--- src/rtl/multicycle_adder_if.sv ---
// Request/result bundle for the multicycle adder.
// The master drives the operation request and the slave returns the result and status.
interface multicycle_adder_if #(
  parameter int WIDTH = 32
);
  logic             start;
  logic             mode;
  logic [WIDTH-1:0] a;
  logic [WIDTH-1:0] b;
  logic             cin;
  logic [WIDTH-1:0] s;
  logic             cout;
  logic             ovf;
  logic             busy;
  logic             done;

  modport master (
    output start, mode, a, b, cin,
    input  s, cout, ovf, busy, done
  );

  modport slave (
    input  start, mode, a, b, cin,
    output s, cout, ovf, busy, done
  );
endinterface

--- src/rtl/multicycle_adder.sv ---
// Add/subtract unit that ripples CHUNK bits per cycle through a WIDTH-bit operand pair.
// Each result takes NCH = WIDTH/CHUNK RUN cycles, and a one-cycle done pulse follows.
module multicycle_adder #(
  parameter int WIDTH = 32,
  parameter int CHUNK = 8
) (
  input  logic               clk,
  input  logic               rst,
  multicycle_adder_if.slave  bus
);

  localparam int NCH = WIDTH / CHUNK;
  localparam int CW  = (NCH > 1) ? $clog2(NCH) : 1;
  localparam logic [CW-1:0]    LAST       = CW'(NCH - 1);
  localparam logic [WIDTH-1:0] CHUNK_MASK = WIDTH'({CHUNK{1'b1}});

  typedef enum logic [1:0] {
    IDLE = 2'd0,
    RUN  = 2'd1,
    DONE = 2'd2
  } state_t;

  state_t           state_r;
  logic [WIDTH-1:0] a_r;
  logic [WIDTH-1:0] b_eff_r;
  logic             carry_r;
  logic [CW-1:0]    count_r;
  logic [WIDTH-1:0] s_r;
  logic             cout_r;
  logic             ovf_r;
  logic             busy_r;
  logic             done_r;

  logic [31:0]      shamt_s;
  logic [CHUNK-1:0] a_chunk_s;
  logic [CHUNK-1:0] b_chunk_s;
  logic [CHUNK:0]   sum_s;
  logic [WIDTH-1:0] s_next_s;
  logic             ovf_next_s;
  logic             accept_s;
  logic             last_s;

  function automatic logic [CHUNK:0] chunk_add(
    input logic [CHUNK-1:0] x,
    input logic [CHUNK-1:0] y,
    input logic             c
  );
    return {1'b0, x} + {1'b0, y} + {{CHUNK{1'b0}}, c};
  endfunction

  // Datapath for the chunk selected by count_r, plus the merged result word.
  always_comb begin
    shamt_s    = 32'(count_r) * 32'(CHUNK);
    a_chunk_s  = CHUNK'(a_r >> shamt_s);
    b_chunk_s  = CHUNK'(b_eff_r >> shamt_s);
    sum_s      = chunk_add(a_chunk_s, b_chunk_s, carry_r);
    s_next_s   = (s_r & ~(CHUNK_MASK << shamt_s)) | (WIDTH'(sum_s[CHUNK-1:0]) << shamt_s);
    // Only meaningful on the last chunk, where sum_s holds the result MSB.
    ovf_next_s = (a_r[WIDTH-1] == b_eff_r[WIDTH-1]) && (sum_s[CHUNK-1] != a_r[WIDTH-1]);
    accept_s   = bus.start && (state_r != RUN);
    last_s     = (count_r == LAST);
  end

  // Control FSM, operand capture and the registered result and status outputs.
  always_ff @(posedge clk or posedge rst) begin
    if (rst) begin
      state_r <= IDLE;
      a_r     <= {WIDTH{1'b0}};
      b_eff_r <= {WIDTH{1'b0}};
      carry_r <= 1'b0;
      count_r <= {CW{1'b0}};
      s_r     <= {WIDTH{1'b0}};
      cout_r  <= 1'b0;
      ovf_r   <= 1'b0;
      busy_r  <= 1'b0;
      done_r  <= 1'b0;
    end else if (accept_s) begin
      // Subtraction is A + ~B + 1, so only the inverted B and the forced carry need to be kept.
      a_r     <= bus.a;
      b_eff_r <= bus.mode ? ~bus.b : bus.b;
      carry_r <= bus.mode ? 1'b1 : bus.cin;
      count_r <= {CW{1'b0}};
      state_r <= RUN;
      busy_r  <= 1'b1;
      done_r  <= 1'b0;
    end else begin
      case (state_r)
        IDLE: begin
          busy_r <= 1'b0;
          done_r <= 1'b0;
        end
        RUN: begin
          s_r     <= s_next_s;
          carry_r <= sum_s[CHUNK];
          if (last_s) begin
            count_r <= {CW{1'b0}};
            state_r <= DONE;
            busy_r  <= 1'b0;
            done_r  <= 1'b1;
            cout_r  <= sum_s[CHUNK];
            ovf_r   <= ovf_next_s;
          end else begin
            count_r <= count_r + CW'(1);
          end
        end
        DONE: begin
          state_r <= IDLE;
          done_r  <= 1'b0;
          busy_r  <= 1'b0;
        end
        default: begin
          state_r <= IDLE;
          busy_r  <= 1'b0;
          done_r  <= 1'b0;
        end
      endcase
    end
  end

  assign bus.s    = s_r;
  assign bus.cout = cout_r;
  assign bus.ovf  = ovf_r;
  assign bus.busy = busy_r;
  assign bus.done = done_r;

endmodule

--- src/flat_wrapper.sv ---
// flat-port wrapper written by rule: the top's interface ports become plain ports
module multicycle_adder_flat 
#(
  parameter int WIDTH = 32,
  parameter int CHUNK = 8
)
  (clk, rst, bus_start, bus_mode, bus_a, bus_b, bus_cin, bus_s, bus_cout, bus_ovf, bus_busy, bus_done);
  multicycle_adder_if #(.WIDTH(WIDTH)) bus_i ();
  input  logic clk;
  input  logic rst;
  input wire logic [$bits(bus_i.start)-1:0] bus_start;
  input wire logic [$bits(bus_i.mode)-1:0] bus_mode;
  input wire logic [$bits(bus_i.a)-1:0] bus_a;
  input wire logic [$bits(bus_i.b)-1:0] bus_b;
  input wire logic [$bits(bus_i.cin)-1:0] bus_cin;
  output wire logic [$bits(bus_i.s)-1:0] bus_s;
  output wire logic [$bits(bus_i.cout)-1:0] bus_cout;
  output wire logic [$bits(bus_i.ovf)-1:0] bus_ovf;
  output wire logic [$bits(bus_i.busy)-1:0] bus_busy;
  output wire logic [$bits(bus_i.done)-1:0] bus_done;
  assign bus_i.start = bus_start;
  assign bus_i.mode = bus_mode;
  assign bus_i.a = bus_a;
  assign bus_i.b = bus_b;
  assign bus_i.cin = bus_cin;
  assign bus_s = bus_i.s;
  assign bus_cout = bus_i.cout;
  assign bus_ovf = bus_i.ovf;
  assign bus_busy = bus_i.busy;
  assign bus_done = bus_i.done;
  multicycle_adder #(.WIDTH(WIDTH), .CHUNK(CHUNK)) u_core (.clk(clk), .rst(rst), .bus(bus_i));
endmodule
--- config.mk ---
export PLATFORM = ihp-sg13g2
export DESIGN_NAME = multicycle_adder_flat
export DESIGN_NICKNAME = d
export VERILOG_FILES = /design/src/rtl/multicycle_adder_if.sv /design/src/rtl/multicycle_adder.sv /design/src/flat_wrapper.sv
export SDC_FILE = /design/constraint.sdc
export NUM_CORES = 1
export LEC_CHECK = 0
export BUFFER_PORTS_ARGS = -buffer_cell sg13g2_buf_2
export CAP_MARGIN = 20
export CORE_AREA = 25 25 198 201
export CTS_CLUSTER_SIZE = 8
export DETAILED_ROUTE_END_ITERATION = 6
export DIE_AREA = 0 0 223 226
export HOLD_SLACK_MARGIN = 0.08
export SYNTH_ARGS = -nofsm -noshare
export SYNTH_HDL_FRONTEND = slang
export SYNTH_SLANG_ARGS = --single-unit
--- constraint.sdc ---
create_clock -name clk -period 4.2 [get_ports clk]
set_clock_uncertainty 0.2 [all_clocks]
set_input_delay 0.84 -clock clk [delete_from_list [all_inputs] [get_ports clk]]
set_output_delay 0.84 -clock clk [all_outputs]
set_load 0.03 [all_outputs]
==> metrics.csv, run 1 <==
stage;metric;value;unit
sta;RSZ-0062 raised after global routing;no;
final_layout;# fillers;1847;
synthesis;Mapped Cells;397;
floorplan;cell row count;46;
clock_network;CTS buffer count;17;
synthesis;Synth Warn #;1;
clock_network;CTS Buffer Depth;2;
synthesis;syn avg cell area;22.8;um2
synthesis;Synth Register Bits;105;
floorplan;Starting Density;0.303;
job;max-cap violation count;0;
floorplan;DIE AREA;50400;um2
outcome;status;finished, violations left;
setup_path;worst-path cell chain;buf_1 -> mux4_1 -> o21ai_1 -> a221oi_1 -> o21ai_1 -> o21ai_1 -> xnor2_1 -> mux2_1;
setup_path;Worst Path Buf+Inv;1;
synthesis;Synth cell types;27;
floorplan;I/O pin total;105;
clock_network;TritonCTS clock tree;built;
final_layout;Layout Nets;607;
floorplan;CORE AREA;30000;um2
floorplan;# Taps;0;
setup_path;Reg2Reg Depth;8;
setup_path;highest-delay cell along the critical path;mux4_1;
detailed_routing;# DRC;0;
synthesis;synthesized area;9070;um2
final_layout;# diodes;0;
detailed_routing;drt total wl;17900;um
global_routing;gr usage total;0.0484;
global_routing;initial antenna violation count;0;
global_routing;largest net degree at the start of global routing;17;
clock_network;Hold Buf Count CTS;0;
sta;Total Negative Setup Slacks;0;ps
floorplan;die width;223;um
worst_hold_path;Cells on Worst Hold Path;2;
detailed_routing;via/cell ratio;5.96;
detailed_routing;1st-iter DRT viols;111;
setup_path;Worst path most repeated cell;o21ai_1;
global_routing;Overflow after GRT;0;
synthesis;Synth area leaders;dfrbpq_1 57%, mux2_1 12%, xnor2_1 7.0%, mux4_1 6.7%, o21ai_1 4.0%;
synthesis;Synth top cells by count;105 x dfrbpq_1, 60 x mux2_1, 44 x xnor2_1;
sta;Fin. Hold Viols;0;
place;I/O Buffers;104;
clock_network;number of setup buffers added after CTS;0;
setup_path;delay of the slowest critical-path stage;370;ps
synthesis;post-synth top area cell;dfrbpq_1;
global_routing;global-route wire length before repair;26700;um
clock_network;Clk Latency, worst-skew pair;290;ps
setup_path;Setup crit end kind;flip-flop;
setup_path;Worst Path Max Fanout;7;
final_layout;Layout Area Growth over Synthesis;19.1;%
sta;Tmin final;2300;ps
detailed_routing;DR pass1 iterations;4;
detailed_routing;WL/cell;32.9;um
detailed_routing;post-route ant nets;0;
synthesis;sequential-to-total area share from yosys stat;0.567;
setup_path;RR Endpoint;u_core.bus.s[14];
sta;max-fanout violation count;1;
setup_path;Critical Path AT;2280;ps
synthesis;top_reg_cell synth;dfrbpq_1;
sta;f_max;434;MHz
setup_path;critical register-to-register path startpoint;u_core.count_r[0];
detailed_routing;via count;3237;
worst_hold_path;hold-critical path endpoint;u_core.b_eff_r[15];
clock_network;clock-pin transition on the worst setup and hold timing paths;30;ps
worst_hold_path;Hold Path Class;reg -> reg;
global_routing;vias in the first global route;3603;
clock_network;clk root buf;buf_8;
sta;max_slew headroom;0.861;
clock_network;Sink Count;105;
place;hpwl dp;14900;um
final_layout;Core Util, Final;0.361;
clock_network;number of gates resized after CTS;0;
setup_path;R2R setup slack;1900;ps
synthesis;Mapped Nets;466;
floorplan;chip height;226;um
sta;final slew viol count;0;
setup_path;CP Data Required Time;4180;ps
sta;fin crit share;0.548;
setup_path;Setup crit start kind;flip-flop;
clock_network;H-tree Lvls;4;
sta;slew at the pin closest to its max-slew limit;348;ps
final_layout;share of cells above drive strength 1;0.225;
setup_path;kind of critical path;reg -> reg;
sta;# setup viols final;0;
setup_path;cell family with most CP delay;compound AO/OA/AOI/OAI gates;
worst_hold_path;min-delay src;u_core.b_eff_r[15];
synthesis;top-area cell type share of the netlist area;0.567;
outcome;failing checks;fanout limit;
place;GPL Wtd Cong;0.519;
synthesis;count leader, synth;dfrbpq_1;
[cells by family after synthesis]
group	share of synthesized area
AOI/OAI and AO/OA	0.0612
xor gates and xnor gates	0.0752
buffers and inverters	0.0380
DFF	0.567
muxes	0.189
and+or+nand+nor	0.0690
[worst max path at each step]
| stage | from | endpoint | slack, ps | cells past startpoint |
|---|---|---|---|---|
| after floorplan | rst | u_core.a_r[0] | 1150 | 1 |
| after global placement | u_core.count_r[0] | u_core.bus.s[14] | 1840 | 8 |
| after global routing | u_core.count_r[0] | u_core.bus.s[14] | 1660 | 8 |
| final | u_core.count_r[0] | u_core.bus.s[14] | 1900 | 8 |
| after detailed placement | u_core.count_r[0] | u_core.bus.s[14] | 1840 | 8 |
| after CTS | u_core.count_r[0] | u_core.bus.s[15] | 1830 | 8 |
[routing by layer]
layer	global-route usage	vias up	wire length (um)
Metal5	0	-	0
Metal4	0	0	149
Metal3	0.0802	24	8310
Metal2	0.117	1452	9400
Metal1	-	1761	-
[sequential cells by signal, summed over array words and instances, names as in the netlist]
register	cells
u_core.carry_r	1
u_core.count_r	2
u_core.bus.ovf	1
u_core.b_eff_r	32
u_core.bus.busy	1
u_core.bus.s	32
u_core.bus.done	1
u_core.a_r	32
u_core.state_r	2
u_core.bus.cout	1
[cell type report]
type | instances | area, um2 | share of cell area
clock inverters | 7 | 38.1 | 0.00353
inverters | 4 | 21.8 | 0.00202
flip-flops and latches | 105 | 5140 | 0.476
clock buffers | 17 | 749 | 0.0694
repair buffers | 149 | 1270 | 0.118
multi-input cells | 261 | 3580 | 0.331
[metrics by stage]
stage               instance area, um2  instances  hold WS, ps  setup WS (ps)
CTS                              10800        543         85.5           1830
detailed placement               10000        519         76.8           1840
floorplan                         9070        397         62.0           1150
global route                     10800        543         97.7           1660
finish                           10800        543         83.1           1900
global placement                 10000        519         71.3           1840
[placed cells by master, fill, tap and decap left out, types with 10 or more instances in the layout]
| master | n |
|---|---|
| inv_1 | 11 |
| nor2_1 | 14 |
| buf_16 | 16 |
| o21ai_1 | 40 |
| xnor2_1 | 44 |
| mux4_1 | 16 |
| buf_2 | 104 |
| nand2_1 | 43 |
| dfrbpq_1 | 105 |
| a21oi_1 | 10 |
| mux2_1 | 60 |
| buf_1 | 45 |
[worst min-delay path, cell delays in order, from the launching register on]
cell and delay (ps):
dfrbpq_1 180, nand2_1 40, o21ai_1 40
Power of run 1 is left out: the tool's default activity adds up to more than one toggle a clock period on the data nets, which glitch-free logic cannot reach.
==> run 2: changes to the inputs <==
Clock period 4.2 ns to 2.09 ns, I/O delays scaled along.
==> metrics.csv, run 2 (synthesis gave the netlist of run 1 again) <==
stage;metric;value;unit
outcome;status;finished, violations left;
outcome;failing checks;fanout limit;
floorplan;CORE AREA;30000;um2
global_routing;initial antenna violation count;0;
floorplan;cell row count;46;
clock_network;clock-pin transition on the worst setup and hold timing paths;30;ps
worst_hold_path;Hold Path Class;reg -> reg;
final_layout;Layout Nets;617;
clock_network;clk root buf;buf_8;
place;hpwl dp;15900;um
detailed_routing;via/cell ratio;6.07;
detailed_routing;# DRC;0;
sta;Total Negative Setup Slacks;0;ps
setup_path;Setup crit end kind;flip-flop;
sta;slew at the pin closest to its max-slew limit;339;ps
clock_network;number of gates resized after CTS;0;
sta;max_slew headroom;0.865;
sta;Fin. Hold Viols;0;
clock_network;Clk Latency, worst-skew pair;300;ps
setup_path;kind of critical path;reg -> reg;
floorplan;I/O pin total;105;
final_layout;Layout Area Growth over Synthesis;20.7;%
setup_path;Setup crit start kind;flip-flop;
floorplan;# Taps;0;
sta;WHS;84.3;ps
global_routing;global-route wire length before repair;27900;um
final_layout;leading cell types in the layout, fill and taps excluded;110 x buf_2, 105 x dfrbpq_1, 60 x mux2_1;
sta;final slew viol count;0;
sta;RSZ-0062 raised after global routing;no;
setup_path;Worst path most repeated cell;buf_1;
final_layout;# diodes;0;
final_layout;most common cell after layout, fill and taps aside;buf_2;
place;I/O Buffers;104;
detailed_routing;drt total wl;19300;um
floorplan;Starting Density;0.303;
global_routing;Overflow after GRT;0;
place;Setup WS pre-CTS;91.0;ps
sta;Tmin final;1960;ps
job;max-cap violation count;0;
setup_path;delay of the slowest critical-path stage;240;ps
clock_network;CTS buffer count;17;
clock_network;TritonCTS clock tree;built;
setup_path;worst-path cell chain;buf_1 -> buf_1 -> mux4_1 -> xnor2_1 -> nor2b_1 -> a221oi_1 -> and2_1 -> a21oi_1;
place;placed cell count;524;
floorplan;chip height;226;um
sta;min setup slack post-route;129;ps
clock_network;H-tree Lvls;4;
sta;fin crit share;0.938;
setup_path;Worst Path Buf+Inv;2;
setup_path;highest-delay cell along the critical path;dfrbpq_1;
setup_path;CP Data Required Time;2060;ps
final_layout;Post-Layout Cell Count;553;
floorplan;DIE AREA;50400;um2
global_routing;vias in the first global route;3648;
sta;# setup viols final;0;
detailed_routing;post-route ant nets;0;
sta;f_max;510;MHz
detailed_routing;via count;3359;
setup_path;cell family with most CP delay;buffers and inverters;
place;GPL Wtd Cong;0.536;
global_routing;largest net degree at the start of global routing;17;
clock_network;Sink Count;105;
sta;max-fanout violation count;1;
setup_path;Critical Path AT;1930;ps
final_layout;# fillers;1837;
floorplan;die width;223;um
global_routing;gr usage total;0.0516;
detailed_routing;1st-iter DRT viols;151;
final_layout;share of cells above drive strength 1;0.237;
setup_path;Worst Path Max Fanout;8;
detailed_routing;DR pass1 iterations;4;
detailed_routing;WL/cell;34.9;um
clock_network;CTS Buffer Depth;2;
-- run 2: cell count changes in the layout (fill, tap and decap cells not counted), sizes merged --
cell / before / now
dlygate4sd3: 0 / 3
buf: 166 / 173
-- run 2: stage by stage --
| stage | cell area [um2] | utilization |
|---|---|---|
| global placement | 10100 | 0.337 |
| floorplan | 9070 | - |
| detailed placement | 10100 | 0.337 |
| finish | 10900 | 0.365 |
| CTS | 10900 | 0.363 |
| global route | 10900 | 0.365 |
-- run 2: final timing paths --
kind | start | to | depth (start not counted) | slack [ps]
worst max register to register | u_core.count_r[0] | u_core.bus.s[7] | 8 | 130
worst max-delay path | u_core.count_r[0] | u_core.bus.s[7] | 8 | 130
worst min register to register | u_core.b_eff_r[20] | u_core.b_eff_r[20] | 2 | 80
worst min-delay path | u_core.b_eff_r[20] | u_core.b_eff_r[20] | 2 | 80
max in group asynchronous | rst | u_core.b_eff_r[26] | 4 | 960
min in group asynchronous | rst | u_core.bus.s[11] | 3 | 310
-- run 2: cell type report --
class	count	area [um2]	share of cell area
Clock buffer	17	749	0.0684
Inverter	4	23.6	0.00215
Timing Repair Buffer	159	1410	0.129
Clock inverter	7	38.1	0.00348
Multi-Input combinational cell	261	3580	0.327
Sequential cell	105	5140	0.470
-- run 2: metal layers --
metal	track usage	part of all wire	vias up	wire, um
Metal1	-	-	1795	-
Metal2	0.125	0.52	1518	10100
Metal3	0.0849	0.46	43	8800
Metal4	0	0.018	3	352
Metal5	0	0.00031	-	6
-- run 2: worst reg2reg max path, delay by kind of cell (launching register included) --
family,cells,stage delay [ps]
compound gates,2,290
simple gates,2,290
flops,1,240
xor+xnor,1,170
mux,1,220
buf+inv,2,430
-- run 2: timing repair --
| action | in CTS | in global routing |
|---|---|---|
| endpoints found under the setup margin | 0 | 4 |
| setup buffers | 0 | 2 |
| endpoints found under the hold margin | 0 | 3 |
| hold buffers | 0 | 3 |
Power of run 2 is left out for the same reason.
==> run 3: changes to the inputs <==
Clock period 2.09 ns to 1.61 ns, I/O delays scaled along.
==> metrics.csv, run 3 (synthesis gave the netlist of run 1 again) <==
stage;metric;value;unit
floorplan;cell row count;46;
setup_path;Worst Path Max Fanout;7;
clock_network;TritonCTS clock tree;built;
floorplan;chip height;226;um
final_layout;Core Util, Final;0.420;
worst_hold_path;Hold Path Class;reg -> reg;
global_routing;global-route wire length before repair;30300;um
detailed_routing;Metal3 wire length;8710;um
detailed_routing;DR pass1 iterations;4;
detailed_routing;DR WL Metal4;288;um
sta;WHS;83.8;ps
detailed_routing;highest metal layer with signal wires;Metal4;
final_layout;Final Instance Area;12600;um2
floorplan;die width;223;um
outcome;failing checks;fanout limit, setup timing;
final_layout;leading cell types in the layout, fill and taps excluded;129 x buf_2, 104 x dfrbpq_1, 88 x buf_1;
setup_path;kind of critical path;reg -> reg;
final_layout;# fillers;1746;
detailed_routing;drt total wl;20100;um
setup_path;Setup crit end kind;flip-flop;
sta;final slew viol count;0;
setup_path;Reg2Reg Depth;9;
floorplan;DIE AREA;50400;um2
final_layout;most common cell after layout, fill and taps aside;buf_2;
global_routing;vias in the first global route;4210;
worst_hold_path;min-delay src;u_core.b_eff_r[26];
setup_path;RR Endpoint;u_core.bus.s[15];
sta;min setup slack post-route;-218;ps
floorplan;CORE AREA;30000;um2
detailed_routing;post-route ant nets;0;
setup_path;CP Data Required Time;1580;ps
worst_hold_path;hold-critical path endpoint;u_core.b_eff_r[26];
floorplan;# Taps;0;
sta;Tmin final;1830;ps
final_layout;# diodes;0;
sta;Fin. Hold Viols;0;
detailed_routing;WL/cell;29.5;um
detailed_routing;via/cell ratio;5.63;
setup_path;Critical Path AT;1790;ps
place;Post-DP Area;10600;um2
job;max-cap violation count;0;
sta;f_max;547;MHz
global_routing;initial antenna violation count;0;
sta;fin crit share;1.14;
clock_network;clock-pin transition on the worst setup and hold timing paths;30;ps
sta;max-fanout violation count;1;
clock_network;H-tree Lvls;4;
detailed_routing;via count;3843;
final_layout;Post-Layout Cell Count;683;
global_routing;gr usage total;0.0539;
clock_network;Clk Latency, worst-skew pair;300;ps
final_layout;Layout Area Growth over Synthesis;38.8;%
floorplan;Starting Density;0.303;
outcome;status;finished, violations left;
worst_hold_path;Cells on Worst Hold Path;2;
sta;# setup viols final;27;
sta;RSZ-0062 raised after global routing;yes;
final_layout;Layout Nets;739;
detailed_routing;wl on Metal2;11200;um
place;placed cell count;574;
setup_path;critical register-to-register path startpoint;u_core.count_r[0];
clock_network;CTS Buffer Depth;2;
clock_network;clk root buf;buf_8;
setup_path;R2R setup slack;-220;ps
place;I/O Buffers;104;
final_layout;share of cells above drive strength 1;0.240;
detailed_routing;# DRC;0;
global_routing;Overflow after GRT;0;
sta;slew at the pin closest to its max-slew limit;237;ps
sta;max_slew headroom;0.906;
setup_path;Setup crit start kind;flip-flop;
floorplan;I/O pin total;105;
detailed_routing;1st-iter DRT viols;167;
clock_network;Sink Count;105;
clock_network;CTS buffer count;17;
global_routing;largest net degree at the start of global routing;17;
place;hpwl dp;16200;um
place;GPL Wtd Cong;0.528;
[run 3: changes by cell type in the layout (fill, tap and decap cells not counted), sizes merged]
| cell | previous run | this run |
|---|---|---|
| buf | 173 | 241 |
| dlygate4sd3 | 3 | 65 |
[run 3: how the worst max path moves through the flow]
stage / start / end / slack (ps) / cells after the start
after global placement: u_core.count_r[0] / u_core.bus.s[14] / -160 / 9
after detailed placement: u_core.count_r[0] / u_core.bus.s[14] / -240 / 8
final: u_core.count_r[0] / u_core.bus.s[15] / -220 / 9
after CTS: u_core.count_r[0] / u_core.bus.s[30] / -190 / 9
after floorplan: u_core.count_r[0] / u_core.bus.s[15] / -60 / 8
after global routing: u_core.count_r[0] / u_core.bus.s[15] / -350 / 9
[run 3: cell type report]
| type | instances | area, um2 | share of cell area |
|---|---|---|---|
| clock buffer | 25 | 807 | 0.0641 |
| sequential | 105 | 5150 | 0.409 |
| multi-input combinational | 261 | 3610 | 0.287 |
| timing repair buffer | 281 | 2960 | 0.235 |
| inverter | 4 | 27.2 | 0.00216 |
| clock inverter | 7 | 38.1 | 0.00303 |
[run 3: routing by layer]
metal | vias to the layer above | GRT usage
Metal1 | 2039 | -
Metal2 | 1731 | 0.135
Metal3 | 73 | 0.0852
Metal4 | 0 | 0.000518
Metal5 | - | 0
[run 3: what timing repair did]
action / in CTS / in global routing
setup endpoints to repair: 32 / 35
pin swaps: 11 / 4
gates resized for setup: 7 / 2
setup buffers: 9 / 4
hold buffers: 65 / 0
hold endpoints to repair: 65 / 0
[run 3: worst max-delay path, cell delays in order, from the launching register on]
cell and delay (ps):
dfrbpq_2 240, buf_2 110, mux4_1 250, a22oi_1 100
a221oi_1 110, o21ai_1 150, buf_2 130, mux2_2 190
and2_2 120, o21ai_1 90
[run 3: per-stage QoR]
step	setup WS, ps	setup TNS [ps]
after floorplan	-61.4	-345
after global placement	-161	-2340
after detailed placement	-245	-4710
after CTS	-193	-3200
after global routing	-347	-6950
final	-218	-3680
Power of run 3 is left out for the same reason.
